===== src/rtl/mem_stage.sv =====
// rtl/mem_stage.sv - memory stage with multi-cycle data memory and MEM/WB register
//
// Ports:
//   clk           pipeline clock, rising edge
//   rst           synchronous reset, active-high
//   wb_en_in      write-back enable from EXE/MEM
//   mem_r_en      load request
//   mem_w_en      store request (wins over mem_r_en when both are set)
//   alu_res       ALU result, byte address for loads and stores
//   val_rm        store data
//   dst_in        destination register index
//   freeze        combinational stall request to upstream stages
//   wb_en_out     registered write-back enable
//   mem_read_out  registered write-back select (1 = memory data, 0 = ALU result)
//   alu_res_out   registered ALU result
//   mem_data_out  registered load data
//   dst_out       registered destination index
module mem_stage #(
   parameter int DATA_WIDTH  = 32,
   parameter int MEM_DEPTH   = 64,
   parameter int BASE_ADDR   = 1024,
   parameter int WAIT_CYCLES = 3
) (
   input  logic                  clk,
   input  logic                  rst,
   input  logic                  wb_en_in,
   input  logic                  mem_r_en,
   input  logic                  mem_w_en,
   input  logic [DATA_WIDTH-1:0] alu_res,
   input  logic [DATA_WIDTH-1:0] val_rm,
   input  logic [3:0]            dst_in,
   output logic                  freeze,
   output logic                  wb_en_out,
   output logic                  mem_read_out,
   output logic [DATA_WIDTH-1:0] alu_res_out,
   output logic [DATA_WIDTH-1:0] mem_data_out,
   output logic [3:0]            dst_out
);

   localparam int AW = $clog2(MEM_DEPTH);
   localparam int CW = (WAIT_CYCLES > 1) ? $clog2(WAIT_CYCLES) : 1;

   typedef enum logic [1:0] {
      IDLE   = 2'd0,
      ACCESS = 2'd1,
      DONE   = 2'd2
   } state_t;

   state_t                  state;
   logic [CW-1:0]           wait_cnt;
   logic                    req;
   logic                    is_load;
   logic [AW-1:0]           word_idx;
   logic [DATA_WIDTH-1:0]   rd_data;
   logic [DATA_WIDTH-1:0]   mem_array [MEM_DEPTH];

   assign req     = mem_r_en | mem_w_en;
   assign is_load = mem_r_en & ~mem_w_en;

   // Rebase to word 0, drop the byte offset, keep only the index bits so
   // addresses outside the window alias back into the array.
   assign word_idx = AW'((alu_res - DATA_WIDTH'(BASE_ADDR)) >> 2);

   assign rd_data = mem_array[word_idx];

   // DONE is the only cycle of an access in which upstream may advance.
   assign freeze = req & (state != DONE);

   always_ff @(posedge clk) begin
      if (rst) begin
         state    <= IDLE;
         wait_cnt <= '0;
      end else begin
         case (state)
            IDLE: begin
               if (req) begin
                  state    <= ACCESS;
                  wait_cnt <= '0;
               end
            end
            ACCESS: begin
               wait_cnt <= wait_cnt + CW'(1);
               if (wait_cnt == CW'(WAIT_CYCLES - 1)) begin
                  state <= DONE;
               end
            end
            DONE: begin
               state <= IDLE;
            end
            default: begin
               state    <= IDLE;
               wait_cnt <= '0;
            end
         endcase
      end
   end

   // The write lands on the edge leaving DONE; a reset in flight never
   // reaches DONE, so an aborted store leaves the array untouched.
   always_ff @(posedge clk) begin
      if (!rst && (state == DONE) && mem_w_en) begin
         mem_array[word_idx] <= val_rm;
      end
   end

   // MEM/WB register: bubbles during a stall keep the data fields so only
   // the enables need to be cleared.
   always_ff @(posedge clk) begin
      if (rst) begin
         wb_en_out    <= 1'b0;
         mem_read_out <= 1'b0;
         alu_res_out  <= '0;
         mem_data_out <= '0;
         dst_out      <= '0;
      end else if (freeze) begin
         wb_en_out    <= 1'b0;
         mem_read_out <= 1'b0;
      end else begin
         wb_en_out    <= wb_en_in;
         mem_read_out <= is_load;
         alu_res_out  <= alu_res;
         dst_out      <= dst_in;
         if (is_load && (state == DONE)) begin
            mem_data_out <= rd_data;
         end
      end
   end

endmodule

===== config.mk =====
export PLATFORM = ihp-sg13g2
export DESIGN_NAME = mem_stage
export DESIGN_NICKNAME = d
export VERILOG_FILES = /design/src/rtl/mem_stage.sv
export SDC_FILE = /design/constraint.sdc
export NUM_CORES = 2
export LEC_CHECK = 0
export ABC_AREA = 0
export BUFFER_PORTS_ARGS = -buffer_cell sg13g2_buf_2
export CAP_MARGIN = 25
export CORE_MARGIN = 35
export CORE_UTILIZATION = 62
export CTS_BUF_LIST = sg13g2_buf_16
export DETAILED_ROUTE_END_ITERATION = 10
export PLACE_DENSITY = 0.82
export SYNTH_ARGS = -nofsm -noshare
export SYNTH_HDL_FRONTEND = slang
export SYNTH_SLANG_ARGS = --single-unit

===== constraint.sdc =====
create_clock -name clk -period 1.95 [get_ports clk]
set_clock_uncertainty 0.1 [all_clocks]
set_input_delay 0.4875 -clock clk [delete_from_list [all_inputs] [get_ports clk]]
set_output_delay 0.4875 -clock clk [all_outputs]
set_load 0.02 [all_outputs]

==> impl_metrics.py <==
metrics = {
    "power": {
        "p_total_w": 0.1056,
        "swShare": 0.1575,
        "p_leak_nw": 6517,
        "pwr-share-comb": 0.039,
        "p_per_area_nw_per_um2": 459.4,
        "p_int_w": 0.08894,
        "p_sw_w": 0.01662,
        "pwr-share-seq": 0.561,
        "max-vdd-ir-drop_v": 0.03834,
        "clockPowerShare": 0.400,
    },
    "route": {
        "drtIter0Drc": 6328,
        "vias_per_cell": 6.874,
        "wl_metal3_um": 216600,
        "drc_errors": 0,
        "via_count": 72821,
        "wl_metal2_um": 232500,
        "metal4RoutedLength_um": 41770,
        "wire_per_inst_um": 46.51,
        "wirelength_um": 492700,
        "ant_nets": 0,
        "firstDrtPassIters": 5,
        "topRoutingLayerUsed": "Metal5",
    },
    "yosys": {
        "yosys.area.top_type": "dfrbpq_1",
        "avgSynthCellArea_um2": 26.32,
        "synth_area_um2": 187400,
        "synth_top_area_frac": 0.5549,
        "yosys_warnings": 1,
        "synth_cells": 7118,
        "ys_seq_area_frac": 0.5549,
        "ys_ff_latch": 2122,
        "synth_area_leaders": "dfrbpq_1, mux2_1, mux4_1, buf_8, buf_16",
        "synthDistinctLibCells": 38,
    },
    "outcome": {
        "violations": "max-fanout violations, negative setup slack",
        "outcome": "finished with violations",
    },
    "global_routing": {
        "overflow": 0,
        "grt_max_degree": 17,
        "grt_pass1_vias": 72673,
        "antenna_found_initial": 7,
        "grt_pass1_wl_um": 685600,
        "grtUsageTotal": 0.1588,
    },
    "timing": {
        "setup_viol": 2,
        "relSlewSlack": 0.8265,
        "max_freq_mhz": 494.4,
        "layout_setup_ws_ns": -0.07271,
        "finalHoldViolCount": 0,
        "fin_crit_sh": 1.037,
        "drv_fanout": 1,
        "worstMarginPinSlew_ns": 0.4349,
        "finalMaxSlewViolations": 0,
        "fin_crit_ns": 2.023,
        "rsz0062_at_grt": "false",
    },
    "floorplanning": {
        "design.core.area_um2": 299200,
        "nWellTaps": 0,
        "dieHeight_um": 619.7,
        "fp.dieW_um": 619.7,
        "die-area_um2": 384100,
        "start_util": 0.6263,
        "num_io_pins": 144,
        "core.rowCount": 144,
    },
    "placement": {
        "routabilityCongestion": 0.5435,
        "port_buffers": 143,
        "dp_hpwl_um": 361300,
        "dp_cells": 10180,
    },
    "finish": {
        "final_common_cell": "mux2_1",
        "post_route_cells_drive_above_1_share": 0.1496,
        "finalNonFillerCells": 10593,
        "areaGrowthSynthToFinish_pct": 22.64,
        "fin_nets": 10636,
        "final_cell_mix": "mux2_1, tiehi, dfrbpq_1",
    },
    "clock_network": {
        "cts.sinks": 2122,
        "clkTransAtPathRegs_ns": 0.02,
        "root_buffer": "buf_16",
        "cts_max_level": 6,
        "numCtsBuffers": 347,
        "insertion_delay_ns": 0.46,
        "clockBufferDepth": 4,
        "cts_tree": "built",
    },
    "worst_setup_path": {
        "required_ns": 2.19,
        "critPathCaptureType": "flip-flop",
        "start_kind": "input port",
        "crit_path_max_fanout": 8,
        "critical_path_class": "input port to flip-flop",
        "cp.arrival_ns": 2.26,
    },
    "worst_hold_path": {
        "hold_class": "input port to flip-flop",
    },
    "job": {
        "drv_cap": 0,
    },
}
## stage by stage
| step | TNS, ns | hold WS, ns | instance area (um2) | setup WS [ns] | utilization |
|---|---|---|---|---|---|
| after floorplan | 0 | 0.1913 | 202800 | 0.2612 | - |
| after global placement | -381.41 | 0.1814 | 212000 | -0.5872 | 0.7088 |
| after detailed placement | -414.71 | 0.1863 | 212100 | -0.5664 | 0.7088 |
| after CTS | 0 | 0.0008094 | 229700 | 0.04182 | 0.7678 |
| after global routing | 0 | 0.02241 | 229800 | 0.005707 | 0.7680 |
| final | -0.1153 | 0.1848 | 229800 | -0.07271 | 0.7680 |
## sequential cells by signal, summed over array words and instances (netlist names)
| register | count |
|---|---|
| mem_array | 2048 |
| wait_cnt | 2 |
| mem_data_out | 32 |
| mem_read_out | 1 |
| dst_out | 4 |
| alu_res_out | 32 |
| wb_en_out | 1 |
| state | 2 |
## synth_stat cells
master,n
a21o_1,54
a21oi_1,198
a21oi_2,1
a221oi_1,181
a22oi_1,315
and2_1,55
and3_1,23
and4_1,24
buf_1,265
buf_16,112
buf_2,41
buf_4,130
buf_8,315
dfrbpq_1,2122
inv_1,9
inv_2,3
mux2_1,2382
mux4_1,195
nand2_1,147
nand2_2,27
nand2b_1,38
nand2b_2,2
nand3_1,39
nand3b_1,20
nand4_1,14
nor2_1,87
nor2_2,41
nor2b_1,34
nor2b_2,2
nor3_1,26
nor3_2,3
nor4_1,4
nor4_2,11
o21ai_1,184
or2_1,6
or3_1,4
or4_1,3
tiehi,1
## worst paths after layout
kind              startpoint                end  slack (ns)  depth (start not counted)
max               alu_res[4]   mem_data_out[10]       -0.07                         12
min               val_rm[12]  mem_array[39][12]        0.18                          2
max reg2reg         state[0]   mem_array[14][3]        0.14                          8
min reg2reg  alu_res_out[27]    alu_res_out[27]        0.20                          2
## cell type report
class / count / area, um2
Sequential cell: 2122 / 104000
Fill cell: 10060 / 69390
Multi-Input combinational cell: 4120 / 66640
Timing Repair Buffer: 1838 / 26550
Clock buffer: 378 / 17150
Tie cell: 2122 / 15400
Inverter: 12 / 70.76
Antenna cell: 1 / 5.443
## critical path, cell delays in order
cell and delay (ns):
buf_2 0.13, buf_4 0.18, buf_16 0.11, buf_16 0.07
buf_1 0.23, buf_8 0.16, mux4_1 0.22, mux2_1 0.13
a22oi_1 0.13, nand2_1 0.17, nor3_1 0.13, a21oi_1 0.09
## what timing repair did
item / CTS / global route
setup buffers: 0 / 2
pin swaps: 1 / 3
cloned: 0 / 0
hold buffers: 31 / 1
endpoints found under the setup margin: 1 / 14
endpoints found under the hold margin: 31 / 1
gates resized for setup: 0 / 5
## routing by layer
layer	track usage	vias up
Metal1	-	32824
Metal2	0.3722	35714
Metal3	0.2538	4157
Metal4	0.01996	126
Metal5	0.001310	-
## cells by family (layout without fill, tap and decap cells)
group,after synthesis,after routing,share of synthesized area
other,1,2123,0.00003874
AOI/OAI and AO/OA,933,933,0.05450
muxes,2577,2577,0.2703
and+or+nand+nor,610,610,0.03076
DFF,2122,2122,0.5549
buffers and inverters,875,2228,0.08948
## power groups by stage
| stage | Sequential (W) | Clock [W] | Combinational, W |
|---|---|---|---|
| 6_report | 0.0592 | 0.0422 | 0.00413 |
| 5_1_grt | 0.0592 | 0.0433 | 0.00434 |
| 4_1_cts | 0.0592 | 0.0417 | 0.00389 |
| 3_5_place_dp | 0.0597 | 0 | 0.00380 |
| 3_3_place_gp | 0.0597 | 0 | 0.00374 |
| 2_1_floorplan | 0.0597 | 0 | 0.00253 |
(Power assumes the default switching activity.)
